This design was run with modified .lib files in place of the original ASAP7 PDK's. Gate delays, capacitances and power were changed (see the excerpt below), so these are not the results of the original ASAP7. The PDK's .lef, .gds and wire RC files are unchanged.

`src/rtl/mod_counter_ctrl.sv`:
```
// mod_counter_ctrl: programmable-modulus up/down counter with pause, load, tick qualification,
// terminal-count pulse and saturating wrap tally
module mod_counter_ctrl #(
  parameter int WIDTH  = 8,
  parameter int WRAP_W = 8
) (
  input  logic              clk,
  input  logic              reset,
  input  logic              start,
  input  logic              pause,
  input  logic              tick_en,
  input  logic              dir,
  input  logic              load,
  input  logic [WIDTH-1:0]  load_val,
  input  logic [WIDTH-1:0]  modulus,
  output logic [WIDTH-1:0]  count,
  output logic              tc,
  output logic [WRAP_W-1:0] wraps,
  output logic              running
);
  typedef enum logic [1:0] {IDLE, RUN, PAUSED} state_t;
  state_t state_q, state_d;
  logic [WIDTH-1:0] count_q, count_d, top;
  logic [WRAP_W-1:0] wraps_q, wraps_d;
  logic tc_q, tc_d, wrap;
  assign top = (modulus == '0) ? '1 : modulus - WIDTH'(1);
  always_comb begin
    state_d = state_q;
    count_d = count_q;
    wraps_d = wraps_q;
    tc_d    = 1'b0;
    wrap    = 1'b0;
    if (!start) begin
      state_d = IDLE;
      count_d = '0;
      wraps_d = '0;
    end else if (state_q == IDLE) begin
      state_d = pause ? PAUSED : RUN;
    end else if (load) begin
      count_d = (load_val > top) ? top : load_val;
    end else if (pause) begin
      state_d = PAUSED;
    end else begin
      state_d = RUN;
      // leaving PAUSED takes one edge before ticks are honoured again
      if (state_q == RUN && tick_en) begin
        if (!dir) begin
          wrap    = count_q >= top;
          count_d = wrap ? '0 : count_q + WIDTH'(1);
        end else begin
          wrap    = count_q == '0;
          count_d = (wrap || count_q > top) ? top : count_q - WIDTH'(1);
        end
        tc_d    = wrap;
        wraps_d = (wrap && wraps_q != '1) ? wraps_q + WRAP_W'(1) : wraps_q;
      end
    end
  end
  always_ff @(posedge clk or posedge reset) begin
    if (reset) begin
      state_q <= IDLE;
      count_q <= '0;
      wraps_q <= '0;
      tc_q    <= 1'b0;
    end else begin
      state_q <= state_d;
      count_q <= count_d;
      wraps_q <= wraps_d;
      tc_q    <= tc_d;
    end
  end
  assign count   = count_q;
  assign tc      = tc_q;
  assign wraps   = wraps_q;
  assign running = state_q == RUN;
endmodule

```
`config.mk`:
```
export PLATFORM = asap7
export DESIGN_NAME = mod_counter_ctrl
export DESIGN_NICKNAME = d
export VERILOG_FILES = /design/src/rtl/mod_counter_ctrl.sv
export SDC_FILE = /design/constraint.sdc
export NUM_CORES = 1
export LEC_CHECK = 0
export BUFFER_PORTS_ARGS = -buffer_cell BUFx4_ASAP7_75t_R
export CAP_MARGIN = 40
export CORE_UTILIZATION = 58
export CORNER = WC
export CTS_CLUSTER_SIZE = 25
export DETAILED_ROUTE_END_ITERATION = 12
export PLACE_DENSITY_LB_ADDON = 0.15
export SETUP_SLACK_MARGIN = 50.0
export SLEW_MARGIN = 5
export SYNTH_ARGS = -nofsm -noshare
export SYNTH_HDL_FRONTEND = slang
export SYNTH_SLANG_ARGS = --single-unit
export WC_NLDM_LIB_FILES = /design/modified/asap7sc7p5t_AO_RVT_SS_nldm_211120.lib /design/modified/asap7sc7p5t_INVBUF_RVT_SS_nldm_220122.lib /design/modified/asap7sc7p5t_OA_RVT_SS_nldm_211120.lib /design/modified/asap7sc7p5t_SIMPLE_RVT_SS_nldm_211120.lib /design/modified/asap7sc7p5t_SEQ_RVT_SS_nldm_220123.lib
```
`constraint.sdc`:
```
# times in ps, capacitances in fF
create_clock -name clk -period 1100 [get_ports clk]
set_clock_uncertainty 20 [all_clocks]
set_input_delay 0 -clock clk [delete_from_list [all_inputs] [get_ports clk]]
set_output_delay 0 -clock clk [all_outputs]
set_load 2 [all_outputs]
```
`asap7_excerpts/config.mk`:
```
# Some lines of asap7/config.mk
# A value set with ?= is a default, which the design's own settings replace.
export DONT_USE_CELLS          = *x1p*_ASAP7* *xp*_ASAP7*
export DONT_USE_CELLS          += SDF* ICG*
export IO_PLACER_H             ?= M4
export IO_PLACER_V             ?= M5
export PLACE_DENSITY ?= 0.60
export MIN_ROUTING_LAYER       ?= M2
export MIN_CLK_ROUTING_LAYER   ?= M4
export MAX_ROUTING_LAYER       ?= M7
```
`asap7_excerpts/tech.lef`:
```
# Some lines of asap7/lef/asap7_tech_1x_201209.lef
LAYER M1
  TYPE ROUTING ;
  DIRECTION VERTICAL ;
  PITCH 0.036 ;
  WIDTH 0.018 ;
END M1
LAYER M2
  TYPE ROUTING ;
  DIRECTION HORIZONTAL ;
  WIDTH 0.018 ;
  PITCH 0.045 0.036 ;
END M2
LAYER M3
  TYPE ROUTING ;
  DIRECTION VERTICAL ;
  PITCH 0.036 ;
  WIDTH 0.018 ;
END M3
LAYER M4
  TYPE ROUTING ;
  DIRECTION HORIZONTAL ;
  PITCH 0.048 ;
  WIDTH 0.024 ;
END M4
LAYER M5
  TYPE ROUTING ;
  DIRECTION VERTICAL ;
  PITCH 0.048 ;
  WIDTH 0.024 ;
END M5
LAYER M6
  TYPE ROUTING ;
  DIRECTION HORIZONTAL ;
  PITCH 0.064 ;
  WIDTH 0.032 ;
END M6
LAYER M7
  TYPE ROUTING ;
  DIRECTION VERTICAL ;
  PITCH 0.064 ;
  WIDTH 0.032 ;
  TYPE ROUTING ;
  DIRECTION VERTICAL ;
END M7
# Some lines of asap7/lef/asap7sc7p5t_28_R_1x_220121a.lef
SITE asap7sc7p5t
  CLASS CORE ;
  SIZE 0.054 BY 0.270 ;
END asap7sc7p5t
```
`asap7_excerpts/setRC.tcl`:
```
# Some lines of asap7/setRC.tcl
# Resistance in kohm and capacitance in fF, per um of wire. Final timing uses extracted values instead.
set_layer_rc -layer M2 -resistance 4.62311E-02 -capacitance 1.84542E-01
set_layer_rc -layer M3 -resistance 3.63251E-02 -capacitance 1.53955E-01
set_layer_rc -layer M4 -resistance 2.03083E-02 -capacitance 1.89434E-01
set_layer_rc -layer M5 -resistance 1.93005E-02 -capacitance 1.71593E-01
set_layer_rc -layer M6 -resistance 1.18619E-02 -capacitance 1.76146E-01
set_layer_rc -layer M7 -resistance 1.25311E-02 -capacitance 1.47030E-01
set_wire_rc -signal -resistance 3.23151E-02 -capacitance 1.73323E-01
set_wire_rc -clock -resistance 5.13971E-02 -capacitance 1.44549E-01
```
`asap7_excerpts/modified/cells.lib`:
```
/* Modified .lib (not the original ASAP7 values) */
/* Excerpt of the modified library that the flow read. Cells: for some kinds of gate, the type with
   the most total area after synthesis of run 1. It also covers part of the worst setup path after
   synthesis of run 1. Delay tables are given for some arcs of that path, cut to the rows and
   columns near its slews and loads. Of an arc's conditions, only those that set its delay on the
   path are kept. The other tables are samples, cut to their first index points. All files have the
   units and conditions of the first. Other cells, attributes and tables are omitted. */
/* /design/modified/asap7sc7p5t_AO_RVT_SS_nldm_211120.lib (modified) */
library (asap7sc7p5t_AO_RVT_SS_nldm_211120) {
  delay_model : table_lookup;
  capacitive_load_unit (1,ff);
  leakage_power_unit : "1pW";
  time_unit : "1ps";
  voltage_unit : "1V";
  input_threshold_pct_fall : 50;
  input_threshold_pct_rise : 50;
  nom_voltage : 0.63;
  output_threshold_pct_fall : 50;
  output_threshold_pct_rise : 50;
  slew_lower_threshold_pct_fall : 10;
  slew_lower_threshold_pct_rise : 10;
  slew_upper_threshold_pct_fall : 90;
  slew_upper_threshold_pct_rise : 90;
  lu_table_template (delay_template_7x7_x1) {
    variable_1 : input_net_transition;
    variable_2 : total_output_net_capacitance;
  }
  cell (AO21x1_ASAP7_75t_R) {
    area : 0.08748;
    pin (Y) {
      direction : output;
      function : "(A1 * A2) + (B)";
      timing () {
        related_pin : "B";
        timing_sense : positive_unate;
        timing_type : combinational;
        when : "(!A1 * A2)";
        cell_rise (delay_template_7x7_x1) {
          index_1 ("20, 40, 80");
          index_2 ("0.72, 1.44");
          values ( \
            "27.504, 32.9195", \
            "33.7445, 39.2369", \
            "42.4788, 48.0491" \
          );
        }
      }
    }
    pin (A1) {
      direction : input;
      capacitance : 0.463055;
    }
    pin (A2) {
      direction : input;
      capacitance : 0.475427;
    }
    pin (B) {
      direction : input;
      capacitance : 0.476227;
    }
  }
  cell (AO221x1_ASAP7_75t_R) {
    area : 0.1458;
    leakage_power () {
      value : 683.166;
    }
    pin (Y) {
      direction : output;
      function : "(A1 * A2) + (B1 * B2) + (C)";
    }
    pin (A1) {
      direction : input;
      capacitance : 0.393439;
    }
    pin (A2) {
      direction : input;
      capacitance : 0.364201;
    }
    pin (B1) {
      direction : input;
      capacitance : 0.43529;
    }
    pin (B2) {
      direction : input;
      capacitance : 0.405955;
    }
    pin (C) {
      direction : input;
      capacitance : 0.403106;
    }
  }
}
/* /design/modified/asap7sc7p5t_INVBUF_RVT_SS_nldm_220122.lib (modified) */
library (asap7sc7p5t_INVBUF_RVT_SS_nldm_211120) {
  lu_table_template (delay_template_7x7_x1) {
    variable_1 : input_net_transition;
    variable_2 : total_output_net_capacitance;
  }
  cell (BUFx2_ASAP7_75t_R) {
    area : 0.0729;
    leakage_power () {
      value : 1018.39;
    }
    pin (Y) {
      direction : output;
      function : "A";
    }
    pin (A) {
      direction : input;
      capacitance : 0.572345;
    }
  }
  cell (BUFx3_ASAP7_75t_R) {
    area : 0.08748;
    pin (Y) {
      direction : output;
      function : "A";
      timing () {
        related_pin : "A";
        timing_sense : positive_unate;
        timing_type : combinational;
        cell_rise (delay_template_7x7_x1) {
          index_1 ("10, 20");
          index_2 ("2.88, 5.76");
          values ( \
            "46.1443, 57.5413", \
            "52.4911, 63.8722" \
          );
        }
      }
    }
    pin (A) {
      direction : input;
      capacitance : 0.664109;
    }
  }
  cell (INVx1_ASAP7_75t_R) {
    area : 0.04374;
    leakage_power () {
      value : 480.867;
    }
    pin (Y) {
      direction : output;
      function : "!A";
      timing () {
        related_pin : "A";
        timing_sense : negative_unate;
        timing_type : combinational;
        cell_fall (delay_template_7x7_x1) {
          index_1 ("80, 160");
          index_2 ("5.76, 11.52");
          values ( \
            "92.6294, 134.932", \
            "127.855, 180.89" \
          );
        }
      }
    }
    pin (A) {
      direction : input;
      capacitance : 0.486163;
    }
  }
}
/* /design/modified/asap7sc7p5t_OA_RVT_SS_nldm_211120.lib (modified) */
library (asap7sc7p5t_OA_RVT_SS_nldm_211120) {
  lu_table_template (delay_template_7x7_x1) {
    variable_1 : input_net_transition;
    variable_2 : total_output_net_capacitance;
  }
  cell (OA211x2_ASAP7_75t_R) {
    area : 0.11664;
    leakage_power () {
      value : 1144.81;
    }
    pin (Y) {
      direction : output;
      function : "(A1 * B * C) + (A2 * B * C)";
    }
    pin (A1) {
      direction : input;
      capacitance : 0.407266;
    }
    pin (A2) {
      direction : input;
      capacitance : 0.433263;
    }
    pin (B) {
      direction : input;
      capacitance : 0.328448;
    }
    pin (C) {
      direction : input;
      capacitance : 0.33764;
    }
  }
  cell (OA31x2_ASAP7_75t_R) {
    area : 0.2187;
    pin (Y) {
      direction : output;
      function : "(A1 * B1) + (A2 * B1) + (A3 * B1)";
      timing () {
        related_pin : "A1";
        timing_sense : positive_unate;
        timing_type : combinational;
        cell_rise (delay_template_7x7_x1) {
          index_1 ("20, 40, 80, 160");
          index_2 ("1.44, 2.88, 5.76");
          values ( \
            "79.3481, 90.8039, 110.107", \
            "91.9046, 103.257, 122.547", \
            "114.542, 126.044, 145.455", \
            "148.752, 160.946, 180.886" \
          );
        }
      }
    }
    pin (A1) {
      direction : input;
      capacitance : 0.739035;
    }
    pin (A2) {
      direction : input;
      capacitance : 0.742868;
    }
    pin (A3) {
      direction : input;
      capacitance : 0.903681;
    }
    pin (B1) {
      direction : input;
      capacitance : 0.419542;
    }
  }
}
/* /design/modified/asap7sc7p5t_SIMPLE_RVT_SS_nldm_211120.lib (modified) */
library (asap7sc7p5t_SIMPLE_RVT_SS_nldm_211120) {
  lu_table_template (delay_template_7x7_x1) {
    variable_1 : input_net_transition;
    variable_2 : total_output_net_capacitance;
  }
  power_lut_template (power_template_7x7_x1) {
    variable_1 : input_transition_time;
    variable_2 : total_output_net_capacitance;
  }
  cell (AND2x2_ASAP7_75t_R) {
    area : 0.08748;
    leakage_power () {
      value : 1219.57;
    }
    pin (Y) {
      direction : output;
      function : "(A * B)";
      internal_power () {
        related_pin : "B";
        rise_power (power_template_7x7_x1) {
          index_1 ("5, 10, 20");
          index_2 ("1.44, 2.88, 5.76");
          values ( \
            "0.169395, 0.176776, 0.183331", \
            "0.167323, 0.174215, 0.180949", \
            "0.162991, 0.169374, 0.175732" \
          );
        }
      }
    }
    pin (A) {
      direction : input;
      capacitance : 0.52357;
    }
    pin (B) {
      direction : input;
      capacitance : 0.573754;
    }
  }
  cell (AND3x1_ASAP7_75t_R) {
    area : 0.08748;
    pin (Y) {
      direction : output;
      function : "(A * B * C)";
      timing () {
        related_pin : "B";
        timing_sense : positive_unate;
        timing_type : combinational;
        cell_fall (delay_template_7x7_x1) {
          index_1 ("40, 80");
          index_2 ("0.72, 1.44");
          values ( \
            "60.2451, 67.7975", \
            "75.4121, 83.3113" \
          );
        }
      }
    }
    pin (A) {
      direction : input;
      capacitance : 0.641942;
    }
    pin (B) {
      direction : input;
      capacitance : 0.598026;
    }
    pin (C) {
      direction : input;
      capacitance : 0.597101;
    }
  }
  cell (NAND2x1_ASAP7_75t_R) {
    area : 0.08748;
    leakage_power () {
      value : 703.731;
    }
    pin (Y) {
      direction : output;
      function : "(!A) + (!B)";
      timing () {
        related_pin : "A";
        timing_sense : negative_unate;
        timing_type : combinational;
        cell_rise (delay_template_7x7_x1) {
          index_1 ("5, 10");
          index_2 ("0.72, 1.44");
          values ( \
            "26.7203, 35.1929", \
            "29.6553, 38.2007" \
          );
        }
      }
    }
    pin (A) {
      direction : input;
      capacitance : 0.924899;
    }
    pin (B) {
      direction : input;
      capacitance : 0.924444;
    }
  }
  cell (NOR2x1_ASAP7_75t_R) {
    area : 0.08748;
    leakage_power () {
      value : 541.012;
    }
    pin (Y) {
      direction : output;
      function : "(!A * !B)";
      timing () {
        related_pin : "B";
        timing_sense : negative_unate;
        timing_type : combinational;
        cell_rise (delay_template_7x7_x1) {
          index_1 ("40, 80, 160");
          index_2 ("1.44, 2.88");
          values ( \
            "36.8008, 50.6356", \
            "46.2959, 65.0229", \
            "57.9846, 82.941" \
          );
        }
      }
    }
    pin (A) {
      direction : input;
      capacitance : 0.968411;
    }
    pin (B) {
      direction : input;
      capacitance : 0.984324;
    }
  }
  cell (OR3x1_ASAP7_75t_R) {
    area : 0.08748;
    leakage_power () {
      value : 528.766;
    }
    pin (Y) {
      direction : output;
      function : "(A) + (B) + (C)";
    }
    pin (A) {
      direction : input;
      capacitance : 0.532704;
    }
    pin (B) {
      direction : input;
      capacitance : 0.495576;
    }
    pin (C) {
      direction : input;
      capacitance : 0.496081;
    }
  }
  cell (OR4x1_ASAP7_75t_R) {
    area : 0.10206;
    pin (Y) {
      direction : output;
      function : "(A) + (B) + (C) + (D)";
      timing () {
        related_pin : "A";
        timing_sense : positive_unate;
        timing_type : combinational;
        cell_fall (delay_template_7x7_x1) {
          index_1 ("80, 160");
          index_2 ("0.72, 1.44, 2.88");
          values ( \
            "106.949, 117.201, 133.494", \
            "129.444, 139.856, 156.67" \
          );
        }
      }
    }
    pin (A) {
      direction : input;
      capacitance : 0.537368;
    }
    pin (B) {
      direction : input;
      capacitance : 0.494584;
    }
    pin (C) {
      direction : input;
      capacitance : 0.490677;
    }
    pin (D) {
      direction : input;
      capacitance : 0.509198;
    }
  }
  cell (TIEHIx1_ASAP7_75t_R) {
    area : 0.04374;
    leakage_power () {
      value : 0.936672;
    }
    pin (H) {
      direction : output;
      function : "1";
    }
  }
  cell (XNOR2x2_ASAP7_75t_R) {
    area : 0.16038;
    leakage_power () {
      value : 2623.97;
    }
    pin (Y) {
      direction : output;
      function : "(A * B) + (!A * !B)";
      timing () {
        related_pin : "A";
        timing_sense : positive_unate;
        timing_type : combinational;
        when : "B";
        cell_rise (delay_template_7x7_x1) {
          index_1 ("5, 10, 20");
          index_2 ("1.44, 2.88");
          values ( \
            "40.9269, 48.48", \
            "42.6254, 50.1811", \
            "45.973, 53.5149" \
          );
        }
      }
      internal_power () {
        related_pin : "B";
        when : "!A";
        rise_power (power_template_7x7_x1) {
          index_1 ("5, 10, 20");
          index_2 ("1.44, 2.88");
          values ( \
            "0.54654, 0.554338", \
            "0.541539, 0.549173", \
            "0.536606, 0.544284" \
          );
        }
      }
    }
    pin (A) {
      direction : input;
      capacitance : 0.748819;
    }
    pin (B) {
      direction : input;
      capacitance : 0.712797;
    }
  }
}
/* /design/modified/asap7sc7p5t_SEQ_RVT_SS_nldm_220123.lib (modified) */
library (asap7sc7p5t_SEQ_RVT_SS_nldm_220123) {
  lu_table_template (delay_template_7x7) {
    variable_1 : input_net_transition;
    variable_2 : total_output_net_capacitance;
  }
  power_lut_template (passive_power_template_7x1) {
    variable_1 : input_transition_time;
  }
  cell (DFFASRHQNx1_ASAP7_75t_R) {
    area : 0.37908;
    leakage_power () {
      value : 3203.51;
    }
    pin (QN) {
      direction : output;
      function : "IQN";
      timing () {
        related_pin : "CLK";
        timing_sense : non_unate;
        timing_type : rising_edge;
        cell_rise (delay_template_7x7) {
          index_1 ("5, 10");
          index_2 ("1.44, 2.88, 5.76, 11.52");
          values ( \
            "130.325, 151.358, 186.169, 246.686", \
            "133.222, 154.248, 189.058, 249.58" \
          );
        }
      }
    }
    pin (CLK) {
      direction : input;
      capacitance : 0.460021;
      internal_power () {
        when : "(!D * !RESETN * !SETN * !QN)";
        rise_power (passive_power_template_7x1) {
          index_1 ("5, 10, 20");
          values ( \
            "0.197409, 0.195947, 0.193632" \
          );
        }
      }
    }
    pin (D) {
      direction : input;
      capacitance : 0.55948;
    }
    pin (RESETN) {
      direction : input;
      capacitance : 0.746267;
    }
    pin (SETN) {
      direction : input;
      capacitance : 1.08799;
    }
    ff (IQN,IQNN) {
      clear : "!SETN";
      clocked_on : "CLK";
      next_state : "!D";
      preset : "!RESETN";
    }
  }
}
```
(results with the modified .lib)
* Cells and area after synthesis of run 1, for the excerpt's cell types
** Instances and area
- DFFASRHQNx1 :: number 19, area of all instances 7.203 µm²
- XNOR2x2 :: number 20, area of all instances 3.208 µm²
- AND2x2 :: number 22, area of all instances 1.925 µm²
- AO221x1 :: number 12, area of all instances 1.750 µm²
- NAND2x1 :: number 17, area of all instances 1.487 µm²
- INVx1 :: number 33, area of all instances 1.443 µm²
- AND3x1 :: number 12, area of all instances 1.050 µm²
- AO21x1 :: number 12, area of all instances 1.050 µm²
- OA211x2 :: number 9, area of all instances 1.050 µm²
- OR3x1 :: number 12, area of all instances 1.050 µm²
- OR4x1 :: number 10, area of all instances 1.021 µm²
- NOR2x1 :: number 10, area of all instances 0.875 µm²
- BUFx2 :: number 10, area of all instances 0.729 µm²
- OA31x2 :: number 3, area of all instances 0.656 µm²
- BUFx3 :: number 5, area of all instances 0.437 µm²
- TIEHIx1 :: number 1, area of all instances 0.044 µm²
- types not in the excerpt (21) :: number 66, area of all instances 8.471 µm²
- total :: number 273, area of all instances 33.447 µm²

* Slew, load and delay along the worst setup path after synthesis of run 1
No wires, ideal clock.
** Launch
- Path type :: register to register
- Clock arrival at the launching flip-flop :: 0.0 ps
** Arcs
- DFFASRHQNx1 :: arc CLK to QN, edges rise to rise, input transition 0.0 ps, fanout 6, output load 3.78 fF, arc delay 159.3 ps, output arrival 159.3 ps
- INVx1 :: arc A to Y, edges rise to fall, input transition 115.8 ps, fanout 6, output load 5.84 fF, arc delay 109.0 ps, output arrival 268.4 ps
- OR4x1 :: arc A to Y, edges fall to fall, input transition 122.9 ps, fanout 2, output load 0.93 fF, arc delay 122.0 ps, output arrival 390.4 ps
- AND3x1 :: arc B to Y, edges fall to fall, input transition 43.0 ps, fanout 1, output load 0.42 fF, arc delay 58.2 ps, output arrival 448.6 ps
- OR5x1 :: arc B to Y, edges fall to fall, input transition 21.9 ps, fanout 1, output load 0.98 fF, arc delay 109.7 ps, output arrival 558.4 ps
- NOR2x1 :: arc B to Y, edges fall to rise, input transition 46.2 ps, fanout 3, output load 1.77 fF, arc delay 41.7 ps, output arrival 600.0 ps
- AO21x1 :: arc B to Y, edges rise to rise, input transition 54.5 ps, fanout 1, output load 0.66 fF, arc delay 36.5 ps, output arrival 636.5 ps
- BUFx3 :: arc A to Y, edges rise to rise, input transition 19.3 ps, fanout 8, output load 5.30 fF, arc delay 61.6 ps, output arrival 698.1 ps
- AND4x1 :: arc B to Y, edges rise to rise, input transition 53.2 ps, fanout 1, output load 0.73 fF, arc delay 95.4 ps, output arrival 793.6 ps
- OA31x2 :: arc A1 to Y, edges rise to rise, input transition 44.8 ps, fanout 1, output load 0.46 fF, arc delay 86.9 ps, output arrival 880.5 ps
- OA22x2 :: arc B2 to Y, edges rise to rise, input transition 27.6 ps, fanout 1, output load 0.56 fF, arc delay 60.9 ps, output arrival 941.4 ps
** At the end point
- Arrival :: 941.4 ps
- Required time :: 1018.0 ps
- Setup slack :: 76.6 ps

(results with the modified .lib)
==> flow_summary_export.csv, run 1 <==
group,metric,value,unit
finish,final_cell_mix,"40 x BUFx4, 33 x INVx1, 32 x BUFx2",
timing,rsz0062_at_grt,"false",
synthesis,syn_area_per_cell,0.123,µm²
critical_path,critPathRequiredTime,1161,ps
detailed_routing,wl_m3,341,µm
synthesis,syn_area,33.4,µm²
grt,grt_overflow,0,
floorplanning,num_rows,27,
synthesis,synth.largest_area_cell,"DFFASRHQNx1",
worst_hold_path,hp-class,"in2reg",
detailed_routing,drt_iter0_drc,101,
finish,area_delta_synth_final,21.9,%
detailed_routing,avgRoutedWirePerCell,1.70,µm
clocking,cts_buffer_depth,2,
run,max_cap_viol_count,0,
synthesis,synth_comb_area_leader,"simple AND/OR/NAND/NOR gates",
synthesis,synth-simple-area-share,28.4,%
floorplanning,start_util,60.7,%
timing,worst_slew_pin_slew,226,ps
timing,setup_viol,0,
synthesis,synthAdderAreaFrac,0,%
critical_path,cp.arrival,1063,ps
synthesis,synth_top_area_share,21.5,%
timing,min_period,1002,ps
floorplanning,io_pins,41,
finish,final_common_cell,"BUFx4",
finish,diodes,0,
power_and_ir_drop,total_power,0.0709,mW
clocking,cts_tree,"done",
floorplanning,dieHeight,9.59,µm
detailed_routing,via_per_inst,6.94,
worst_hold_path,hold_start,"start",
grt,grt_max_degree,20,
critical_path,cp-end-kind,"flop",
placement,dpl_worst_slack,62.7,ps
critical_path,crit_type,"reg2reg",
critical_path,rr_startpoint,"count[3]$_DFFE_PP0P_",
synthesis,synth_xor_area_share,13.0,%
floorplanning,die_w,9.59,µm
detailed_routing,post-route-drc-count,0,
clocking,cts.sinks,19,
placement,dp_hpwl,548,µm
clocking,worstSkewPairLatency,123,ps
critical_path,rrSetupSlack,98,ps
synthesis,synth-compound-area-share,27.8,%
status,status,"finished, final reports clean",
power_and_ir_drop,powerDensity,1740,nW/µm²
detailed_routing,wl_m4,77,µm
power_and_ir_drop,peakVddDrop,0.438,mV
synthesis,ys_warn_count,1,
detailed_routing,dr.pass1.iters,3,
worst_hold_path,hold_path_end,"wraps[6]$_DFFE_PP0P_",
timing,min_period_over_period,91.1,%
clocking,cts.clk_slew.worst_paths,87,ps
clocking,cts_root_buf,"BUFx2",
detailed_routing,ant_nets,0,
critical_path,reg2reg_to,"count[5]$_DFFE_PP0P_",
clocking,htree_levels,1,
floorplanning,core,55.1,µm²
detailed_routing,wirelength,680,µm
placement,port_buffers,40,
power_and_ir_drop,power_leakage,266,nW
timing,finalWorstSetupSlack,98.1,ps
critical_path,crit_fanout,8,
finish,drive_gt1_share,44.7,%
critical_path,reg2reg_depth,9,
finish,fillCellCount,303,
detailed_routing,m2_length,245,µm
grt,grt_pass1_wl,1.12,mm
synthesis,ys_ff_latch,19,
timing,setup_tns,0,ps
worst_hold_path,hold_depth,3,
synthesis,syn_inst,273,
detailed_routing,via_count,2783,
synthesis,yosys-top-cells-area,"DFFASRHQNx1 22%, XNOR2x2 9.6%, AND2x2 5.8%",
critical_path,worstSetupStartpointType,"flop",
timing,finalHoldViolCount,0,
timing,fmax,0.998,GHz
floorplanning,die_area,92.0,µm²
grt,grt_pass1_vias,2528,
timing,finalMaxSlewViolations,0,
timing,maxSlewHeadroom,29.3,%
grt,grt_usage,9.43,%
synthesis,ys_seq_area_share,21.5,%
clocking,cts-buffers-inserted,3,
synthesis,synth.distinct_cells,37,
placement,gp_congestion,0.526,
finish,final_net_count,371,
metal layers:
| layer | part of all wire, % | up-vias | global-route usage (%) |
|---|---|---|---|
| M1 | - | 1097 | - |
| M2 | 36 | 1507 | 21.1 |
| M3 | 50 | 164 | 20.0 |
| M4 | 11 | 15 | 2.19 |
| M5 | 2.2 | 0 | 2.19 |
| M6 | 0 | 0 | 0 |
| M7 | 0 | - | 0 |
critical path, stage by stage, from the launching register on:
cell         delay [ps]
DFFASRHQNx1         180
XNOR2x2              95
OR4x1               103
AND3x1               60
OR5x1               113
NOR2x1               44
AO21x1               78
AND4x1              115
OA31x2               88
OA22x2               63
report_power, final:
part | switching [mW] | internal (mW)
sequential | 0.00199 | 0.0116
clock | 0.00495 | 0.00338
combinational | 0.0183 | 0.0304
total | 0.0252 | 0.0454
area by class of cell:
class	instances	area (µm²)	area share, %
Clock buffer	3	0.219	0.536
Sequential cell	19	7.20	17.7
Inverter	33	1.46	3.58
Tap cell	54	1.57	3.86
Multi-Input combinational cell	202	23.2	56.8
Tie cell	19	0.831	2.04
Timing Repair Buffer	70	6.28	15.4
Clock inverter	1	0.0437	0.107
cells in the mapped netlist:
cell type,count
AND2x4,1
OA22x2,4
BUFx3,5
OR4x1,10
OA31x2,3
AOI211x1,2
BUFx6f,3
AO32x1,3
TIEHIx1,1
NAND2x1,17
AO21x1,12
BUFx2,10
AND4x1,7
AOI221x1,1
NOR3x1,1
AOI22x1,1
XOR2x2,5
XNOR2x1,2
DFFASRHQNx1,19
OR2x2,5
OAI21x1,5
NAND3x1,1
OA21x2,10
OA211x2,9
INVx1,33
OR3x1,12
AND3x1,12
AO211x2,1
AOI21x1,4
NOR2x1,10
XNOR2x2,20
OA222x2,1
AO221x1,12
OR5x1,4
AO22x1,3
AND2x2,22
OAI22x1,2
metrics by stage:
| stage | utilization, % | instances | hold WS (ps) | area (µm²) |
|---|---|---|---|---|
| 2_1_floorplan | - | 291 | 20.2 | 34.2 |
| 3_3_place_gp | 70.8 | 377 | 60.1 | 39.0 |
| 3_5_place_dp | 70.8 | 377 | 59.8 | 39.0 |
| 4_1_cts | 73.6 | 398 | 0.182 | 40.5 |
| 5_1_grt | 74.0 | 401 | 1.37 | 40.8 |
| 6_report | 74.0 | 401 | 7.00 | 40.8 |
worst max-delay path by stage:
stage / startpoint / to / slack, ps / depth (start not counted)
CTS: count[2]$_DFFE_PP0P_ / count[5]$_DFFE_PP0P_ / 74 / 9
global placement: modulus[0] / count[2]$_DFFE_PP0P_ / 72 / 10
floorplan: count[2]$_DFFE_PP0P_ / count[2]$_DFFE_PP0P_ / 77 / 10
global route: count[3]$_DFFE_PP0P_ / count[5]$_DFFE_PP0P_ / 75 / 9
finish: count[3]$_DFFE_PP0P_ / count[5]$_DFFE_PP0P_ / 98 / 9
detailed placement: modulus[0] / count[3]$_DFFE_PP0P_ / 63 / 10
cell families (layout without fill, tap and decap cells):
kind of cell,Yosys count,in the layout
simple gates,102,102
buf+inv,51,107
xor+xnor,27,27
other cells,1,19
flops,19,19
compound gates,73,73
repair_timing:
| item | 4_1_cts | 5_1_grt |
|---|---|---|
| endpoints found under the hold margin | 33 | 1 |
| gates resized for setup | 0 | 0 |
| hold buffers | 17 | 1 |
| setup buffers | 0 | 2 |
| setup endpoints to repair | 0 | 3 |
state kept, by name, indices dropped and copies added, names as in the netlist:
| name | cells |
|---|---|
| state_q | 2 |
| wraps | 8 |
| count | 8 |
| tc | 1 |
No activity file was read; power rests on OpenSTA's default activity.
==> run 2: changes to the inputs <==
--- a/config.mk
+++ b/config.mk
@@ -7,6 +7,7 @@
 export LEC_CHECK = 0
 export BUFFER_PORTS_ARGS = -buffer_cell BUFx4_ASAP7_75t_R
 export CAP_MARGIN = 40
+export CORE_ASPECT_RATIO = 1.75
 export CORE_UTILIZATION = 58
 export CORNER = WC
 export CTS_CLUSTER_SIZE = 25
(results with the modified .lib)
==> flow_summary_export.csv, run 2 (same netlist as run 1, synthesis figures left out) <==
group,metric,value,unit
grt,grt_pass1_vias,2678,
clocking,cts_buffer_depth,2,
critical_path,critical_path.slowest_cell,"DFFASRHQNx1",
critical_path,critPathBufInv,0,
critical_path,slowest_delay,181,ps
finish,final_common_cell,"BUFx4",
timing,fmax,0.987,GHz
critical_path,crit_fanout,8,
timing,min_period,1013,ps
timing,setup_tns,0,ps
detailed_routing,m2_length,209,µm
detailed_routing,post-route-drc-count,0,
finish,finalInstanceArea,41.1,µm²
timing,setup_viol,0,
floorplanning,core,55.1,µm²
placement,dpl_worst_slack,60.0,ps
finish,fillCellCount,350,
floorplanning,die_area,93.2,µm²
finish,diodes,0,
floorplanning,dieHeight,12.0,µm
placement,placed_area,39.6,µm²
detailed_routing,dr.pass1.iters,4,
finish,seq_area,7.20,µm²
grt,grt_usage,9.34,%
run,max_cap_viol_count,0,
status,status,"finished, final reports clean",
detailed_routing,wl_m3,424,µm
timing,maxSlewHeadroom,30.1,%
placement,port_buffers,40,
power_and_ir_drop,total_power,0.0712,mW
finish,instances_no_fill,416,
clocking,cts-buffers-inserted,3,
critical_path,cp.arrival,1077,ps
timing,rsz0062_at_grt,"false",
grt,grt_max_degree,20,
timing,min_period_over_period,92.1,%
clocking,cts_setup_buffers,0,
worst_hold_path,hp-class,"in2reg",
critical_path,cp-end-kind,"flop",
power_and_ir_drop,power_leakage,264,nW
clocking,worstSkewPairLatency,125,ps
power_and_ir_drop,peakVddDrop,0.952,mV
detailed_routing,wirelength,707,µm
finish,final_net_count,368,
timing,finalHoldViolCount,0,
finish,final_cell_mix,"40 x BUFx4, 32 x INVx1, 29 x BUFx2",
placement,gp_congestion,0.551,
clocking,htree_levels,1,
floorplanning,num_rows,36,
clocking,cts.clk_slew.worst_paths,92,ps
critical_path,path_delay_family,"simple AND/OR/NAND/NOR gates",
critical_path,crit_type,"reg2reg",
floorplanning,die_w,7.74,µm
detailed_routing,via_count,2764,
placement,dpl.cell_count,396,
critical_path,worstSetupStartpointType,"flop",
critical_path,crit_chain,"XNOR2x2 > OR4x1 > AND3x1 > OR5x1 > NOR2x1 > AO21x1 > AND4x1 > OA31x2 > OA22x2",
placement,dp_hpwl,587,µm
detailed_routing,via_per_inst,6.64,
detailed_routing,wl_m4,53,µm
floorplanning,io_pins,41,
finish,drive_gt1_share,44.5,%
detailed_routing,drt_iter0_drc,85,
grt,grt_overflow,0,
detailed_routing,avgRoutedWirePerCell,1.70,µm
power_and_ir_drop,powerDensity,1730,nW/µm²
finish,area_delta_synth_final,22.9,%
timing,worst_slew_pin_slew,224,ps
floorplanning,start_util,60.7,%
critical_path,critPathRequiredTime,1164,ps
grt,grt_pass1_wl,1.17,mm
timing,finalWorstSetupSlack,87.1,ps
clocking,cts.sinks,19,
detailed_routing,ant_nets,0,
clocking,cts_root_buf,"BUFx2",
timing,finalMaxSlewViolations,0,
finish,multi_input_area,23.2,µm²
clocking,cts_tree,"done",
==> run 2: changes by cell type in the layout (fill, tap and decap cells not counted) <==
cell	previous run	this run
INVx3	0	1
INVx1	33	32
BUFx2	32	29
==> run 2: power breakdown <==
group / switching [mW] / internal (mW) / leakage, nW
Combinational: 0.0188 / 0.0300 / 232
Sequential: 0.00161 / 0.0117 / 30.5
Clock: 0.00523 / 0.00365 / 2.25
Total: 0.0257 / 0.0453 / 264
==> run 2: through the flow <==
| step | hold WS (ps) | util, % |
|---|---|---|
| after floorplan | 20.2 | - |
| after global placement | 58.0 | 71.9 |
| after detailed placement | 60.5 | 71.9 |
| after CTS | 0.211 | 74.4 |
| after global routing | 0.953 | 74.6 |
| final | 4.08 | 74.6 |
==> run 2: worst min-delay path, stage by stage <==
cell and delay (ps):
BUFx2 39, BUFx4 91, AND2x4 79
==> run 2: area by class of cell <==
type / count / area share [%]
inverters: 33 / 3.55
repair buffers: 67 / 14.8
clock buffers: 3 / 0.532
multi-input cells: 202 / 56.3
tie cells: 19 / 2.02
clock inverters: 1 / 0.177
flip-flops and latches: 19 / 17.5
well taps: 72 / 5.11
==> run 2: layer usage <==
metal  GRT usage [%]  up-vias  part of all wire [%]
M6                 0        0                     0
M7                 0        -                     0
M2              17.3     1509                    30
M5              2.58        0                   2.8
M1                 -     1091                     -
M4              1.22       24                   7.5
M3              23.0      140                    60
==> run 2: path summary, 6_finish.rpt <==
kind                                      start              endpoint  slack, ps  cells past startpoint
min in group asynchronous                 reset  wraps[1]$_DFFE_PP0P_         43                      5
min reg2reg                wraps[7]$_DFFE_PP0P_  wraps[7]$_DFFE_PP0P_        164                      2
max in group asynchronous                 reset  count[5]$_DFFE_PP0P_        941                      5
max reg2reg                count[3]$_DFFE_PP0P_  count[5]$_DFFE_PP0P_         87                      9
min                                       start  wraps[6]$_DFFE_PP0P_          4                      3
max                        count[3]$_DFFE_PP0P_  count[5]$_DFFE_PP0P_         87                      9
==> run 2: repair_timing <==
item	4_1_cts	5_1_grt
hold buffers	15	1
endpoints found under the hold margin	33	1
gates resized for setup	0	0
==> run 3: changes to the inputs <==
--- a/config.mk
+++ b/config.mk
@@ -8,7 +8,7 @@
 export BUFFER_PORTS_ARGS = -buffer_cell BUFx4_ASAP7_75t_R
 export CAP_MARGIN = 40
 export CORE_ASPECT_RATIO = 1.75
-export CORE_UTILIZATION = 58
+export CORE_UTILIZATION = 60
 export CORNER = WC
 export CTS_CLUSTER_SIZE = 25
 export DETAILED_ROUTE_END_ITERATION = 12
==> constraint.sdc (replaced) <==
# times in ps, capacitances in fF
create_clock -name clk -period 1280 [get_ports clk]
set_clock_uncertainty 20 [all_clocks]
set_input_delay 0 -clock clk [delete_from_list [all_inputs] [get_ports clk]]
set_output_delay 0 -clock clk [all_outputs]
set_load 2 [all_outputs]
(results with the modified .lib)
==> flow_summary_export.csv, run 3 (same netlist as run 1, synthesis figures left out) <==
group,metric,value,unit
detailed_routing,via_count,2708,
status,status,"finished, final reports clean",
critical_path,slowest_delay,216,ps
grt,grt_usage,9.55,%
finish,drive_gt1_share,42.5,%
critical_path,crit_fanout,8,
clocking,cts.repair.resized,0,
detailed_routing,post-route-drc-count,0,
power_and_ir_drop,pwr-share-seq,21.3,%
clocking,cts_root_buf,"BUFx2",
finish,final_common_cell,"BUFx4",
detailed_routing,avgRoutedWirePerCell,1.71,µm
clocking,worstSkewPairLatency,124,ps
worst_hold_path,hold_start,"load_val[4]",
floorplanning,start_util,61.3,%
clocking,htree_levels,1,
timing,finalHoldViolCount,0,
finish,diodes,0,
critical_path,critical_path.slowest_cell,"DFFASRHQNx1",
placement,gp_congestion,0.539,
timing,finalMaxSlewViolations,0,
floorplanning,io_pins,41,
critical_path,critPathRequiredTime,1344,ps
critical_path,crit_type,"reg2reg",
critical_path,reg2reg_to,"count[5]$_DFFE_PP0P_",
floorplanning,die_area,90.8,µm²
power_and_ir_drop,p_int,0.0375,mW
critical_path,cp.arrival,1170,ps
detailed_routing,via_per_inst,6.67,
worst_hold_path,hold_depth,4,
power_and_ir_drop,p_sw_share,36.2,%
clocking,cts.sinks,19,
grt,grt_pass1_vias,2627,
grt,grt_pass1_wl,1.14,mm
clocking,cts-buffers-inserted,3,
critical_path,crit_chain,"INVx1 > OR4x1 > AND3x1 > OR5x1 > NOR2x1 > AO21x1 > AND4x1 > OA31x2 > OA22x2",
timing,setup_tns,0,ps
critical_path,rr_startpoint,"count[2]$_DFFE_PP0P_",
finish,final_net_count,358,
power_and_ir_drop,peakVddDrop,0.793,mV
grt,grt_max_degree,20,
critical_path,cp-end-kind,"flop",
timing,setup_viol,0,
placement,port_buffers,40,
detailed_routing,ant_nets,0,
timing,maxSlewHeadroom,29.9,%
clocking,cts_buffer_depth,2,
timing,worst_slew_pin_slew,224,ps
power_and_ir_drop,power_switching,0.0214,mW
power_and_ir_drop,powerDensity,1470,nW/µm²
clocking,cts.clk_slew.worst_paths,86,ps
timing,min_period_over_period,86.4,%
floorplanning,core,54.6,µm²
worst_hold_path,hp-class,"in2reg",
timing,min_period,1106,ps
grt,grt_overflow,0,
run,max_cap_viol_count,0,
worst_hold_path,hold_path_end,"count[4]$_DFFE_PP0P_",
finish,final_cell_mix,"40 x BUFx4, 33 x INVx1, 22 x AND2x2",
critical_path,worstSetupStartpointType,"flop",
timing,rsz0062_at_grt,"false",
power_and_ir_drop,clockPowerShare,12.0,%
power_and_ir_drop,power_leakage,257,nW
finish,fillCellCount,304,
floorplanning,die_w,7.64,µm
detailed_routing,wirelength,696,µm
power_and_ir_drop,power_frac_comb,66.7,%
critical_path,rrSetupSlack,174,ps
timing,whs,2.56,ps
detailed_routing,dr.pass1.iters,4,
critical_path,reg2reg_depth,9,
floorplanning,dieHeight,11.9,µm
clocking,cts_tree,"done",
detailed_routing,drt_iter0_drc,61,
placement,dp_hpwl,570,µm
timing,fmax,0.904,GHz
finish,area_delta_synth_final,20.6,%
floorplanning,num_rows,36,
-- run 3: cell count changes in the layout (fill, tap and decap cells not counted) --
cell | before | now
INVx3 | 1 | 0
BUFx2 | 29 | 20
INVx1 | 32 | 33
BUFx3 | 1 | 0
-- run 3: critical path, delay by kind of cell (launching register included) --
kind                   cells  cell delay [ps]
and+or+nand+nor            5              474
DFF                        1              216
buffers and inverters      1              118
AOI/OAI and AO/OA          3              237
-- run 3: how the worst max path moves through the flow --
stage | cells after the start | endpoint | slack, ps | start
CTS | 9 | count[5]$_DFFE_PP0P_ | 174 | count[2]$_DFFE_PP0P_
global placement | 10 | count[6]$_DFFE_PP0P_ | 194 | modulus[0]
finish | 9 | count[5]$_DFFE_PP0P_ | 174 | count[2]$_DFFE_PP0P_
global route | 9 | count[5]$_DFFE_PP0P_ | 141 | count[2]$_DFFE_PP0P_
detailed placement | 10 | count[6]$_DFFE_PP0P_ | 176 | modulus[0]
floorplan | 10 | count[2]$_DFFE_PP0P_ | 257 | count[2]$_DFFE_PP0P_
-- run 3: power groups by stage --
stage | registers, mW | logic, mW | clock network (mW)
floorplan | 0.0122 | 0.0323 | 0
global placement | 0.0129 | 0.0381 | 0
detailed placement | 0.0129 | 0.0383 | 0
CTS | 0.0126 | 0.0393 | 0.00721
global route | 0.0128 | 0.0409 | 0.00753
finish | 0.0126 | 0.0395 | 0.00710
-- run 3: area by class of cell --
type                       count  area, µm²  share of cell area, %
multi-input combinational    202       23.2                   57.4
sequential                    19       7.20                   17.9
timing repair buffer          57       5.32                   13.2
tap                           72       2.10                   5.21
inverter                      33       1.46                   3.62
tie                           19      0.831                   2.06
clock buffer                   3      0.219                  0.542
clock inverter                 1     0.0437                  0.108
-- run 3: timing repair --
item                                   CTS  global route
endpoints found under the hold margin   33             1
setup buffers                            0             0
setup endpoints to repair                0             0
hold buffers                            15             1
-- run 3: through the flow --
step	worst slack, ps	instances	power [mW]	util [%]	area, µm²
after floorplan	257	291	0.0445	-	34.2
after global placement	194	386	0.0510	71.3	38.9
after detailed placement	176	386	0.0512	71.3	38.9
after CTS	174	405	0.0591	73.7	40.3
after global routing	141	406	0.0612	73.9	40.3
final	174	406	0.0592	73.9	40.3
-- run 3: per-layer routing --
metal  vias up  wire length, µm  global-route usage (%)
M7           -                0                       0
M6           0                0                       0
M5           0               27                    2.88
M4          23               49                    1.56
M3         138              414                    24.4
M2        1475              204                    16.4
M1        1072                -                       -
